===== src/rtl/alarm_controller_pkg.sv =====
// Shared definitions for the door alarm controller: state codes, interval
// selector codes and the default interval lengths in seconds.
package alarm_controller_pkg;

   typedef enum logic [2:0] {
      S_ARMED      = 3'd0,
      S_TRIGGERED  = 3'd1,
      S_SOUND      = 3'd2,
      S_ALARM_HOLD = 3'd3,
      S_DISARMED   = 3'd4,
      S_WAIT_OPEN  = 3'd5,
      S_WAIT_CLOSE = 3'd6,
      S_ARM_DELAY  = 3'd7
   } state_t;

   typedef enum logic [1:0] {
      SEL_ARM       = 2'd0,
      SEL_DRIVER    = 2'd1,
      SEL_PASSENGER = 2'd2,
      SEL_ALARM_ON  = 2'd3
   } param_sel_t;

   localparam int unsigned INTERVAL_W          = 4;
   localparam int unsigned DEF_T_ARM_DELAY     = 6;
   localparam int unsigned DEF_T_DRIVER_DELAY  = 8;
   localparam int unsigned DEF_T_PASSENGER_DELAY = 15;
   localparam int unsigned DEF_T_ALARM_ON      = 10;

   // Siren is audible only while actively sounding or holding after doors close.
   function automatic logic siren_for(input state_t s);
      return (s == S_SOUND) || (s == S_ALARM_HOLD);
   endfunction

endpackage


===== src/rtl/alarm_controller_time_parameters.sv =====
// Interval register file: four programmable countdown lengths, restored to
// their parameter defaults on reset and rewritten by the reprogram strobe.
module time_parameters
   import alarm_controller_pkg::*;
#(
   parameter int unsigned T_ARM_DELAY       = DEF_T_ARM_DELAY,
   parameter int unsigned T_DRIVER_DELAY    = DEF_T_DRIVER_DELAY,
   parameter int unsigned T_PASSENGER_DELAY = DEF_T_PASSENGER_DELAY,
   parameter int unsigned T_ALARM_ON        = DEF_T_ALARM_ON
) (
   input  logic                  clock,
   input  logic                  reset,
   input  logic                  reprogram,
   input  logic [1:0]            timeParamSel,
   input  logic [INTERVAL_W-1:0] timeValue,
   output logic [INTERVAL_W-1:0] armInterval,
   output logic [INTERVAL_W-1:0] driverInterval,
   output logic [INTERVAL_W-1:0] passengerInterval,
   output logic [INTERVAL_W-1:0] alarmOnInterval
);

   logic [INTERVAL_W-1:0] r_arm;
   logic [INTERVAL_W-1:0] r_driver;
   logic [INTERVAL_W-1:0] r_passenger;
   logic [INTERVAL_W-1:0] r_alarm_on;

   always_ff @(posedge clock or posedge reset) begin
      if (reset) begin
         r_arm       <= INTERVAL_W'(T_ARM_DELAY);
         r_driver    <= INTERVAL_W'(T_DRIVER_DELAY);
         r_passenger <= INTERVAL_W'(T_PASSENGER_DELAY);
         r_alarm_on  <= INTERVAL_W'(T_ALARM_ON);
      end else if (reprogram) begin
         case (param_sel_t'(timeParamSel))
            SEL_ARM:       r_arm       <= timeValue;
            SEL_DRIVER:    r_driver    <= timeValue;
            SEL_PASSENGER: r_passenger <= timeValue;
            SEL_ALARM_ON:  r_alarm_on  <= timeValue;
            default:       r_arm       <= r_arm;
         endcase
      end
   end

   assign armInterval       = r_arm;
   assign driverInterval    = r_driver;
   assign passengerInterval = r_passenger;
   assign alarmOnInterval   = r_alarm_on;

endmodule


===== src/rtl/alarm_controller.sv =====
// Vehicle door alarm: arms after the driver leaves, counts down on door
// entry, sounds the siren, and disarms with the ignition key.
module alarm_controller
   import alarm_controller_pkg::*;
#(
   parameter int unsigned T_ARM_DELAY       = DEF_T_ARM_DELAY,
   parameter int unsigned T_DRIVER_DELAY    = DEF_T_DRIVER_DELAY,
   parameter int unsigned T_PASSENGER_DELAY = DEF_T_PASSENGER_DELAY,
   parameter int unsigned T_ALARM_ON        = DEF_T_ALARM_ON
) (
   input  logic                  clock,
   input  logic                  reset,
   input  logic                  ignition,
   input  logic                  driverDoor,
   input  logic                  passengerDoor,
   input  logic                  reprogram,
   input  logic [1:0]            timeParamSel,
   input  logic [INTERVAL_W-1:0] timeValue,
   input  logic                  expired,
   input  logic                  blink1Hz,
   output logic                  startTimer,
   output logic [INTERVAL_W-1:0] value,
   output logic                  siren,
   output logic                  statusIndicator,
   output logic [2:0]            state
);

   logic [INTERVAL_W-1:0] w_arm_iv;
   logic [INTERVAL_W-1:0] w_driver_iv;
   logic [INTERVAL_W-1:0] w_passenger_iv;
   logic [INTERVAL_W-1:0] w_alarm_on_iv;

   state_t                r_state;
   logic                  r_start;
   logic [INTERVAL_W-1:0] r_value;
   logic                  r_siren;
   logic                  r_status;

   state_t                w_next;
   logic                  w_start;
   logic [INTERVAL_W-1:0] w_value;
   logic                  w_status;
   logic                  w_expired;
   logic                  w_any_door;

   time_parameters #(
      .T_ARM_DELAY       (T_ARM_DELAY),
      .T_DRIVER_DELAY    (T_DRIVER_DELAY),
      .T_PASSENGER_DELAY (T_PASSENGER_DELAY),
      .T_ALARM_ON        (T_ALARM_ON)
   ) u_time_parameters (
      .clock             (clock),
      .reset             (reset),
      .reprogram         (reprogram),
      .timeParamSel      (timeParamSel),
      .timeValue         (timeValue),
      .armInterval       (w_arm_iv),
      .driverInterval    (w_driver_iv),
      .passengerInterval (w_passenger_iv),
      .alarmOnInterval   (w_alarm_on_iv)
   );

   // The timer has only just been started while r_start is high, so any
   // expired seen then belongs to an abandoned countdown.
   assign w_expired  = expired && !r_start;
   assign w_any_door = driverDoor || passengerDoor;

   always_comb begin
      w_next  = r_state;
      w_start = 1'b0;
      w_value = r_value;
      if (reprogram) begin
         w_next = S_ARMED;
      end else begin
         case (r_state)
            S_ARMED: begin
               if (w_any_door) begin
                  w_next  = S_TRIGGERED;
                  w_start = 1'b1;
                  w_value = driverDoor ? w_driver_iv : w_passenger_iv;
               end
            end
            S_TRIGGERED: begin
               if (ignition)       w_next = S_DISARMED;
               else if (w_expired) w_next = S_SOUND;
            end
            S_SOUND: begin
               if (ignition) begin
                  w_next = S_DISARMED;
               end else if (!w_any_door) begin
                  w_next  = S_ALARM_HOLD;
                  w_start = 1'b1;
                  w_value = w_alarm_on_iv;
               end
            end
            S_ALARM_HOLD: begin
               if (ignition)        w_next = S_DISARMED;
               else if (w_any_door) w_next = S_SOUND;
               else if (w_expired)  w_next = S_ARMED;
            end
            S_DISARMED: begin
               if (!ignition) w_next = S_WAIT_OPEN;
            end
            S_WAIT_OPEN: begin
               if (ignition)        w_next = S_DISARMED;
               else if (driverDoor) w_next = S_WAIT_CLOSE;
            end
            S_WAIT_CLOSE: begin
               if (ignition) begin
                  w_next = S_DISARMED;
               end else if (!driverDoor) begin
                  w_next  = S_ARM_DELAY;
                  w_start = 1'b1;
                  w_value = w_arm_iv;
               end
            end
            S_ARM_DELAY: begin
               if (ignition)        w_next = S_DISARMED;
               else if (driverDoor) w_next = S_WAIT_CLOSE;
               else if (w_expired)  w_next = S_ARMED;
            end
            default: w_next = S_ARMED;
         endcase
      end
   end

   always_comb begin
      w_status = 1'b0;
      case (w_next)
         S_ARMED:                              w_status = blink1Hz;
         S_TRIGGERED, S_SOUND, S_ALARM_HOLD:   w_status = 1'b1;
         default:                              w_status = 1'b0;
      endcase
   end

   always_ff @(posedge clock or posedge reset) begin
      if (reset) begin
         r_state  <= S_ARMED;
         r_start  <= 1'b0;
         r_value  <= '0;
         r_siren  <= 1'b0;
         r_status <= 1'b0;
      end else begin
         r_state  <= w_next;
         r_start  <= w_start;
         r_value  <= w_value;
         r_siren  <= siren_for(w_next);
         r_status <= w_status;
      end
   end

   assign state           = r_state;
   assign startTimer      = r_start;
   assign value           = r_value;
   assign siren           = r_siren;
   assign statusIndicator = r_status;

endmodule


===== config.mk =====
export PLATFORM = ihp-sg13g2
export DESIGN_NAME = alarm_controller
export DESIGN_NICKNAME = d
export VERILOG_FILES = /design/src/rtl/alarm_controller_pkg.sv /design/src/rtl/alarm_controller_time_parameters.sv /design/src/rtl/alarm_controller.sv
export SDC_FILE = /design/constraint.sdc
export NUM_CORES = 1
export LEC_CHECK = 0
export ABC_AREA = 1
export BUFFER_PORTS_ARGS = -buffer_cell sg13g2_buf_2
export CAP_MARGIN = 20
export CORE_UTILIZATION = 35
export CTS_BUF_LIST = sg13g2_buf_4 sg13g2_buf_8 sg13g2_buf_16
export CTS_CLUSTER_DIAMETER = 60
export DETAILED_ROUTE_END_ITERATION = 6
export MAX_ROUTING_LAYER = Metal4
export PLACE_DENSITY = 0.62
export SYNTH_ARGS = -nofsm -noshare
export SYNTH_HDL_FRONTEND = slang
export SYNTH_HIERARCHICAL = 1
export SYNTH_SLANG_ARGS = --single-unit

===== constraint.sdc =====
create_clock -name clock -period 1.4 [get_ports clock]
set_clock_uncertainty 0.1 [all_clocks]
set_input_delay 0.28 -clock clock [delete_from_list [all_inputs] [get_ports clock]]
set_output_delay 0.28 -clock clock [all_outputs]
set_load 0.05 [all_outputs]

==> results of run 1 <==
-- worst paths after layout --
| path | end | depth (start not counted) |
|---|---|---|
| worst max-delay path | value[2] | 7 |
| worst min-delay path | state[0] | 2 |
| worst max register to register | value[2] | 7 |
| worst min register to register | u_time_parameters/armInterval[0] | 2 |
| max in group asynchronous | state[2] | 3 |
| min in group asynchronous | value[1] | 2 |
-- worst register-to-register path, stage delays in order, from the launching register on --
cell      delay (ns)
dfrbpq_1        0.28
inv_8           0.05
nor2_2          0.14
a22oi_1         0.10
nor3_2          0.16
buf_1           0.16
nor2_1          0.05
a21oi_1         0.06
-- synth_stat cells --
| library cell | instances |
|---|---|
| a21oi_1 | 13 |
| a22oi_1 | 2 |
| buf_8 | 1 |
| dfrbpq_1 | 26 |
| inv_1 | 25 |
| inv_2 | 3 |
| inv_8 | 2 |
| nand2_1 | 58 |
| nand2_2 | 1 |
| nand2b_1 | 9 |
| nand3_1 | 22 |
| nand4_1 | 1 |
| nor2_1 | 13 |
| nor2_2 | 4 |
| nor2b_1 | 3 |
| nor3_1 | 2 |
| nor3_2 | 1 |
| o21ai_1 | 2 |
-- flip-flops by register name, indices dropped and copies added (netlist names) --
signal                               cells
state                                    3
siren                                    1
u_time_parameters/driverInterval         4
u_time_parameters/passengerInterval      4
startTimer                               1
u_time_parameters/armInterval            4
value                                    4
u_time_parameters/alarmOnInterval        4
statusIndicator                          1
-- through the flow --
stage,hold slack [ns],std cells
final,0.157,223
after CTS,0.153,223
after global placement,0.179,216
after global routing,0.155,223
after detailed placement,0.181,216
after floorplan,0.166,188
-- cells by family (layout without fill, tap and decap cells) --
| kind of cell | count (synthesis) | after routing |
|---|---|---|
| AOI/OAI and AO/OA | 17 | 17 |
| buffers and inverters | 31 | 66 |
| DFF | 26 | 26 |
| and+or+nand+nor | 114 | 114 |
-- layout make-up --
class / count / area share
clock buffers: 5 / 0.0251
clock inverters: 2 / 0.00377
inverters: 30 / 0.0673
multi-input cells: 131 / 0.375
flip-flops and latches: 26 / 0.441
repair buffers: 29 / 0.0880
-- metal layers --
metal	global-route usage	up-vias	share of wire
Metal5	-	-	0
Metal4	0	0	0.020
Metal3	0.0777	13	0.49
Metal2	0.103	523	0.49
Metal1	-	681	-
-- power by group --
group	total (uW)	internal (uW)	switching (uW)
sequential	1210	1160	48.9
combinational	367	126	242
clock	286	136	150
total	1870	1420	441
==> results.yml, run 1 <==
sta:
  fin_ws_ns: 0.174
  report.final.slew_viol_count: 0
  tns_ns: 0
  fmax_mhz: 816
  period_minus_slack_ns: 1.23
  relSlewSlack: 0.918
  setup_viol: 0
  final-hold-violation-count: 0
  worst_pin_slew_ns: 0.205
  drv_fanout: 0
  finalCritPeriodShare: 0.876
  rsz0062_at_grt: "false"
setup_path:
  cp_data_required_time_ns: 1.37
  cp_cell_sequence: "inv_8 > nor2_2 > a22oi_1 > nor3_2 > buf_1 > nor2_1 > a21oi_1"
  critPathSlowestCell: "dfrbpq_1"
  critPathLaunch: "state[1]"
  path_class: "flip-flop to flip-flop"
  crit_family: "simple AND/OR/NAND/NOR gates"
  worstPathArrival_ns: 1.20
  crit_path_max_fanout: 8
  end_kind: "flip-flop"
  path_buf_inv: 2
  reg2reg_slack_ns: 0.17
  cp-start-kind: "flip-flop"
  r2r-start: "state[1]"
  max_stage_delay_ns: 0.28
place:
  place_worst_setup_slack_ns: 0.104
  io_buffers: 23
  detailed_place.area_mm2: 0.00280
  place.gp.congestion: 0.599
  dpl.hpwl_um: 3570
drt:
  firstDrtPassIters: 4
  ant_nets: 0
  drc_errors: 0
  avgViaCountPerCell: 5.46
  wirelength_um: 4370
  vias: 1217
  wl_metal2_um: 2150
  routed-wl-metal3_um: 2130
  wl_per_cell_um: 19.6
  drtIter0Drc: 62
  wl_metal4_um: 87
cts:
  cts_buffers: 5
  clk_latency_ns: 0.19
  hold_buffers: 0
  cts_sinks: 26
  clock_path_buffers: 2
  cts_tree: "done"
  cts_resized: 0
  cts_max_level: 2
  cts-root-buf: "buf_4"
  clk_pin_slew_worst_paths_ns: 0.05
  cts_post_setup_buffers_inserted: 0
worst_hold_path:
  holdCritStartpoint: "reprogram"
  hp-class: "input pin to flip-flop"
finish:
  area_growth_pct: 12.2
  seq_area_mm2: 0.00127
  layout_commonest_cell: "nand2_1"
  antennaDiodeCount: 0
  num-fill-cells: 483
  final_cell_mix: "nand2_1, inv_1, dfrbpq_1, buf_2, nand3_1"
  drive_gt1_frac: 0.179
  final_area_mm2: 0.00289
  fin_nets: 237
  post-route-util: 0.406
  multi_input_area_mm2: 0.00108
die:
  die_w_um: 121
  die_y_um: 121
  io_pins: 24
  core_region_area_mm2: 0.00711
  nWellTaps: 0
  std_cell_rows: 22
  dieArea_mm2: 0.0146
  start_util: 0.362
yosys:
  syn_nets: 202
  synth_compound_area_frac: 0.0613
  yosysTopAreaCell: "dfrbpq_1"
  synth_seq_cells: 26
  syn_avg_cell_area_um2: 13.7
  yosysSeqAreaShare: 0.495
  yosys.cell_types.count: 18
  netlist.area_leader.share: 0.495
  syn_area_mm2: 0.00257
  ys_top_cells_by_area: "dfrbpq_1, nand2_1, nand3_1"
  synthXorXnorAreaFrac: 0
  netlist_instances: 188
  yosysWarnings: 4
  synth_comb_area_leader: "simple AND/OR/NAND/NOR gates"
  yosys.area_share.simple: 0.359
  muxShareOfSynthArea: 0
power_and_ir_drop:
  leakage_uw: 0.270
  finalPower_uw: 1870
  irDropWorstVdd_mv: 5.24
  p_per_area_mw_per_mm2: 646
global_route:
  grt_max_degree: 9
  grt-ovfl-total: 0
  antenna_found_initial: 0
  grt_pass1_wl_um: 7240
  grt_pass1_vias: 1286
  grt_usage: 0.0617
run:
  maxCapViolations: 0
status:
  status: "finished clean"
No activity file was read; power rests on OpenSTA's default activity.
==> inputs of run 2 (changes only) <==
--- a/config.mk
+++ b/config.mk
@@ -5,7 +5,6 @@
 export SDC_FILE = /design/constraint.sdc
 export NUM_CORES = 1
 export LEC_CHECK = 0
-export ABC_AREA = 1
 export BUFFER_PORTS_ARGS = -buffer_cell sg13g2_buf_2
 export CAP_MARGIN = 20
 export CORE_UTILIZATION = 35
@@ -13,8 +12,7 @@
 export CTS_CLUSTER_DIAMETER = 60
 export DETAILED_ROUTE_END_ITERATION = 6
 export MAX_ROUTING_LAYER = Metal4
-export PLACE_DENSITY = 0.62
+export PLACE_DENSITY = 0.63
 export SYNTH_ARGS = -nofsm -noshare
 export SYNTH_HDL_FRONTEND = slang
-export SYNTH_HIERARCHICAL = 1
 export SYNTH_SLANG_ARGS = --single-unit
==> constraint.sdc (replaced) <==
create_clock -name clock -period 1.55 [get_ports clock]
set_clock_uncertainty 0.1 [all_clocks]
set_input_delay 0.31 -clock clock [delete_from_list [all_inputs] [get_ports clock]]
set_output_delay 0.31 -clock clock [all_outputs]
set_load 0.05 [all_outputs]
==> run 2 against run 1 <==
Clock-buffer cell count stayed put. Synthesized cell count shrank 30%. Non-clock buffer count is 8 higher. Cell count shrank 25%. Core utilization up 0.14 points. Total power fell by 7.1%. Wire length fell by 4.2%. Global-route usage shrank 0.10 points. Sequential share of layout area grew 3.8 points. Area after synthesis decreased by 7.0%. Critical endpoint is now value[3].
==> results.yml, run 2 <==
status:
  status: "finished clean"
global_route:
  grt_usage: 0.0607
  antenna_found_initial: 0
  grt_pass1_wl_um: 6550
  grt_pass1_vias: 1038
  grt-ovfl-total: 0
  grt_max_degree: 9
yosys:
  yosysMostFrequentCell: "dfrbpq_1"
  yosysWarnings: 1
  syn_area_mm2: 0.00239
  yosys.cell_types.count: 25
  ys_top_cells_by_area: "dfrbpq_1, mux2_1, o21ai_1"
  yosysTopAreaCell: "dfrbpq_1"
  synth_commonest_cells: "dfrbpq_1, o21ai_1, mux2_1"
  yosysSeqAreaShare: 0.532
  netlist.area_leader.share: 0.532
  netlist_instances: 131
  synth_flop_cell: "dfrbpq_1"
  synth_seq_cells: 26
  syn_nets: 145
  syn_avg_cell_area_um2: 18.3
die:
  core_region_area_mm2: 0.00652
  std_cell_rows: 21
  die_y_um: 118
  io_pins: 24
  nWellTaps: 0
  start_util: 0.367
  dieArea_mm2: 0.0139
  die_w_um: 118
sta:
  setup_viol: 0
  fmax_mhz: 835
  rsz0062_at_grt: "false"
  tns_ns: 0
  drv_fanout: 0
  finalCritPeriodShare: 0.773
  report.final.slew_viol_count: 0
  worst_pin_slew_ns: 0.347
  relSlewSlack: 0.862
  final-hold-violation-count: 0
  hold_slack_ns: 0.170
  period_minus_slack_ns: 1.20
place:
  io_buffers: 23
  dpl.hpwl_um: 3310
  place.gp.congestion: 0.577
finish:
  antennaDiodeCount: 0
  final_cell_mix: "dfrbpq_1, buf_2, o21ai_1, mux2_1, buf_1"
  area_growth_pct: 11.0
  layout_commonest_cell: "dfrbpq_1"
  fin_nets: 181
  drive_gt1_frac: 0.186
  num-fill-cells: 420
drt:
  drc_errors: 0
  avgViaCountPerCell: 6.17
  wl_per_cell_um: 25.0
  firstDrtPassIters: 4
  vias: 1030
  wirelength_um: 4180
  ant_nets: 0
  drtIter0Drc: 86
setup_path:
  crit_path_max_fanout: 7
  path_class: "flip-flop to flip-flop"
  cp-start-kind: "flip-flop"
  cp_data_required_time_ns: 1.53
  cp_cell_sequence: "nor2_2 > nor2b_1 > o21ai_1 > mux2_1"
  worstPathArrival_ns: 1.18
  critPathSlowestCell: "o21ai_1"
  max_stage_delay_ns: 0.30
  end_kind: "flip-flop"
worst_hold_path:
  hp-class: "input pin to flip-flop"
cts:
  cts_post_setup_buffers_inserted: 0
  cts_resized: 0
  hold_buffers: 0
  clk_pin_slew_worst_paths_ns: 0.05
  cts_tree: "done"
  cts-root-buf: "buf_4"
  clock_path_buffers: 2
  cts_buffers: 5
  clk_latency_ns: 0.19
  cts_sinks: 26
  cts_max_level: 2
power_and_ir_drop:
  irDropWorstVdd_mv: 3.10
  p_per_area_mw_per_mm2: 652
  leakage_uw: 0.251
run:
  maxCapViolations: 0
run 2: cell types whose count changed after synthesis, moves of 5 or more:
cell,change
mux2_1,+14
nand2b_1,-5
nand3_1,-20
nand2_1,-45
a21oi_1,-5
inv_1,-16
o21ai_1,+14
run 2: per-stage QoR:
stage	cell area [um2]	setup slack (ns)	power [uW]	instances	utilization
floorplan	2390	0.297	1390	131	-
global placement	2570	0.278	1480	160	0.395
detailed placement	2570	0.223	1490	160	0.395
CTS	2660	0.329	1740	167	0.408
global route	2660	0.250	1800	167	0.408
finish	2660	0.352	1730	167	0.408
run 2: path summary, 6_finish.rpt:
check                      depth (start not counted)                                      to                                   start  slack (ns)
min                                                2  u_time_parameters.passengerInterval[2]                            timeValue[2]        0.17
min reg2reg                                        2  u_time_parameters.passengerInterval[3]  u_time_parameters.passengerInterval[3]        0.19
min in group asynchronous                          2        u_time_parameters.armInterval[1]                                   reset        0.37
max                                                4                                value[3]                                state[2]        0.35
max in group asynchronous                          3    u_time_parameters.alarmOnInterval[1]                                   reset        0.68
max reg2reg                                        4                                value[3]                                state[2]        0.35
run 2: final cells by class:
type,count,area (um2),share of cell area
Multi-Input combinational cell,88,940,0.354
Inverter,9,49.0,0.0184
Timing Repair Buffer,37,310,0.117
Sequential cell,26,1270,0.480
Clock buffer,5,72.6,0.0273
Clock inverter,2,10.9,0.00410
run 2: layer usage:
layer | track usage | wire, um | up-vias
Metal3 | 0.0702 | 2010 | 12
Metal4 | 0 | 58 | 0
Metal1 | - | - | 542
Metal5 | - | 0 | -
Metal2 | 0.109 | 2110 | 476
run 2: cells by family after synthesis:
group	after synthesis	share of synthesized area
AO/OA/AOI/OAI	30	0.124
buffers and inverters	17	0.0751
flip-flops	26	0.532
multiplexers	14	0.106
AND/OR/NAND/NOR	44	0.163
run 2: worst max-delay path: cells and delay by family (launching register included):
family / cells / cell delay, ns
AOI/OAI and AO/OA: 1 / 0.30
DFF: 1 / 0.29
muxes: 1 / 0.23
and+or+nand+nor: 2 / 0.16
run 2: where the power goes:
| part | internal, uW | switching (uW) |
|---|---|---|
| Clock | 123 | 140 |
| Sequential | 1070 | 50.3 |
| Combinational | 139 | 211 |
==> inputs of run 3 (changes only) <==
--- a/config.mk
+++ b/config.mk
@@ -12,7 +12,7 @@
 export CTS_CLUSTER_DIAMETER = 60
 export DETAILED_ROUTE_END_ITERATION = 6
 export MAX_ROUTING_LAYER = Metal4
-export PLACE_DENSITY = 0.63
+export PLACE_DENSITY = 0.65
 export SYNTH_ARGS = -nofsm -noshare
 export SYNTH_HDL_FRONTEND = slang
 export SYNTH_SLANG_ARGS = --single-unit
==> constraint.sdc (replaced) <==
create_clock -name clock -period 1.1 [get_ports clock]
set_clock_uncertainty 0.1 [all_clocks]
set_input_delay 0.22 -clock clock [delete_from_list [all_inputs] [get_ports clock]]
set_output_delay 0.22 -clock clock [all_outputs]
set_load 0.05 [all_outputs]
==> run 3 against run 2 <==
Die area unchanged. Combinational power grew 44%. Cell count is 2.4% higher. Sequential power rose by 41%. Clock-buffer cell count did not move. Final area is 2.5% higher. Clock power rose by 40%. Total power grew 42%. Critical endpoint is now statusIndicator. Largest cell class unchanged. Largest power group unchanged.
==> results.yml, run 3 (synthesis results as in run 2) <==
finish:
  final_area_mm2: 0.00272
  seq_area_mm2: 0.00128
  drive_gt1_frac: 0.251
  multi_input_area_um2: 951
  area_growth_pct: 13.7
  fin_nets: 185
  final_cells: 171
  num-fill-cells: 404
  antennaDiodeCount: 0
  post-route-util: 0.418
  final_cell_mix: "buf_2, dfrbpq_1, o21ai_1, mux2_1, nand2_1"
  layout_commonest_cell: "buf_2"
setup_path:
  reg2reg_to: "statusIndicator"
  critPathSlowestCell: "dfrbpq_2"
  crit_path_max_fanout: 7
  worstPathArrival_ns: 1.00
  path_class: "flip-flop to flip-flop"
  cp_data_required_time_ns: 1.07
  r2r-start: "state[0]"
  path_buf_inv: 0
  end_kind: "flip-flop"
  reg2reg_slack_ns: 0.07
  cp-start-kind: "flip-flop"
  crit_family: "compound AO/OA/AOI/OAI gates"
  max_stage_delay_ns: 0.22
  cp_cell_sequence: "nand3b_1 > a21o_1 > a221oi_1 > a21oi_1"
  reg2reg_depth: 4
power_and_ir_drop:
  leakage_uw: 0.251
  irDropWorstVdd_mv: 7.64
  p_clk_frac: 0.151
  p_switching_uw: 564
  p_int_uw: 1890
  p_per_area_mw_per_mm2: 901
  p_seq_frac: 0.643
  comb_power_share: 0.206
  p_sw_frac: 0.230
cts:
  cts_sinks: 26
  clock_path_buffers: 2
  cts_resized: 0
  hold_buffers: 0
  clk_latency_ns: 0.19
  cts_tree: "done"
  cts_buffers: 5
  cts-root-buf: "buf_4"
  clk_pin_slew_worst_paths_ns: 0.05
  cts_post_setup_buffers_inserted: 0
  cts_max_level: 2
drt:
  ant_nets: 0
  drtIter0Drc: 42
  vias: 1004
  wl_per_cell_um: 23.9
  wirelength_um: 4090
  firstDrtPassIters: 4
  drc_errors: 0
  avgViaCountPerCell: 5.87
sta:
  fmax_mhz: 968
  finalCritPeriodShare: 0.939
  relSlewSlack: 0.911
  drv_fanout: 0
  setup_viol: 0
  rsz0062_at_grt: "false"
  period_minus_slack_ns: 1.03
  hold_slack_ns: 0.0729
  report.final.slew_viol_count: 0
  final-hold-violation-count: 0
  worst_pin_slew_ns: 0.224
global_route:
  grt-ovfl-total: 0
  grt_usage: 0.0590
  grt_max_degree: 9
  antenna_found_initial: 0
  grt_pass1_wl_um: 6500
  grt_pass1_vias: 1071
worst_hold_path:
  hp-class: "input pin to flip-flop"
  holdCritStartpoint: "timeValue[2]"
  holdPathEnd: "u_time_parameters.passengerInterval[2]"
  hold_depth: 2
place:
  io_buffers: 23
  detailed_place.area_mm2: 0.00262
  place.gp.congestion: 0.566
  dpl.hpwl_um: 3290
  dpl.cell_count: 164
die:
  io_pins: 24
  start_util: 0.367
  die_y_um: 118
  dieArea_mm2: 0.0139
  nWellTaps: 0
  die_w_um: 118
  core_region_area_mm2: 0.00652
  std_cell_rows: 21
status:
  status: "finished clean"
run:
  maxCapViolations: 0
## run 3: changes by cell type in the layout (fill, tap and decap cells not counted), sizes merged
cell,before,now
buf,42,46
## run 3: metal layers
layer,wire (um),GRT usage,up-vias
Metal1,-,-,549
Metal2,2220,0.104,448
Metal3,1840,0.0694,7
Metal4,30,0,0
Metal5,0,-,-
## run 3: power groups by stage
stage | clock network [uW] | logic (uW) | registers [uW]
after floorplan | 0 | 242 | 1710
after global placement | 0 | 497 | 1590
after detailed placement | 0 | 508 | 1600
after CTS | 386 | 507 | 1580
after global routing | 416 | 549 | 1590
final | 369 | 505 | 1580
## run 3: final cells by class
cell class / count / share of cell area
Clock buffer: 5 / 0.0267
Sequential cell: 26 / 0.470
Inverter: 9 / 0.0180
Timing Repair Buffer: 41 / 0.132
Multi-Input combinational cell: 88 / 0.349
Clock inverter: 2 / 0.00400
## run 3: per-stage QoR
step	power (uW)	TNS (ns)	setup WS, ns
4_1_cts	2470	0	0.0216
5_1_grt	2560	0	0.0160
2_1_floorplan	1960	-0.118	-0.0295
3_3_place_gp	2090	0	0.0436
6_report	2450	0	0.0669
3_5_place_dp	2100	0	0.00312
## run 3: worst max-delay path by stage
stage	cells after the start	end	slack (ns)	start
3_5_place_dp	7	value[0]	0.003	driverDoor
2_1_floorplan	5	value[0]	-0.03	state[1]
6_report	4	statusIndicator	0.07	state[0]
3_3_place_gp	5	statusIndicator	0.04	reprogram
5_1_grt	4	statusIndicator	0.02	state[0]
4_1_cts	2	state[2]	0.02	state[2]
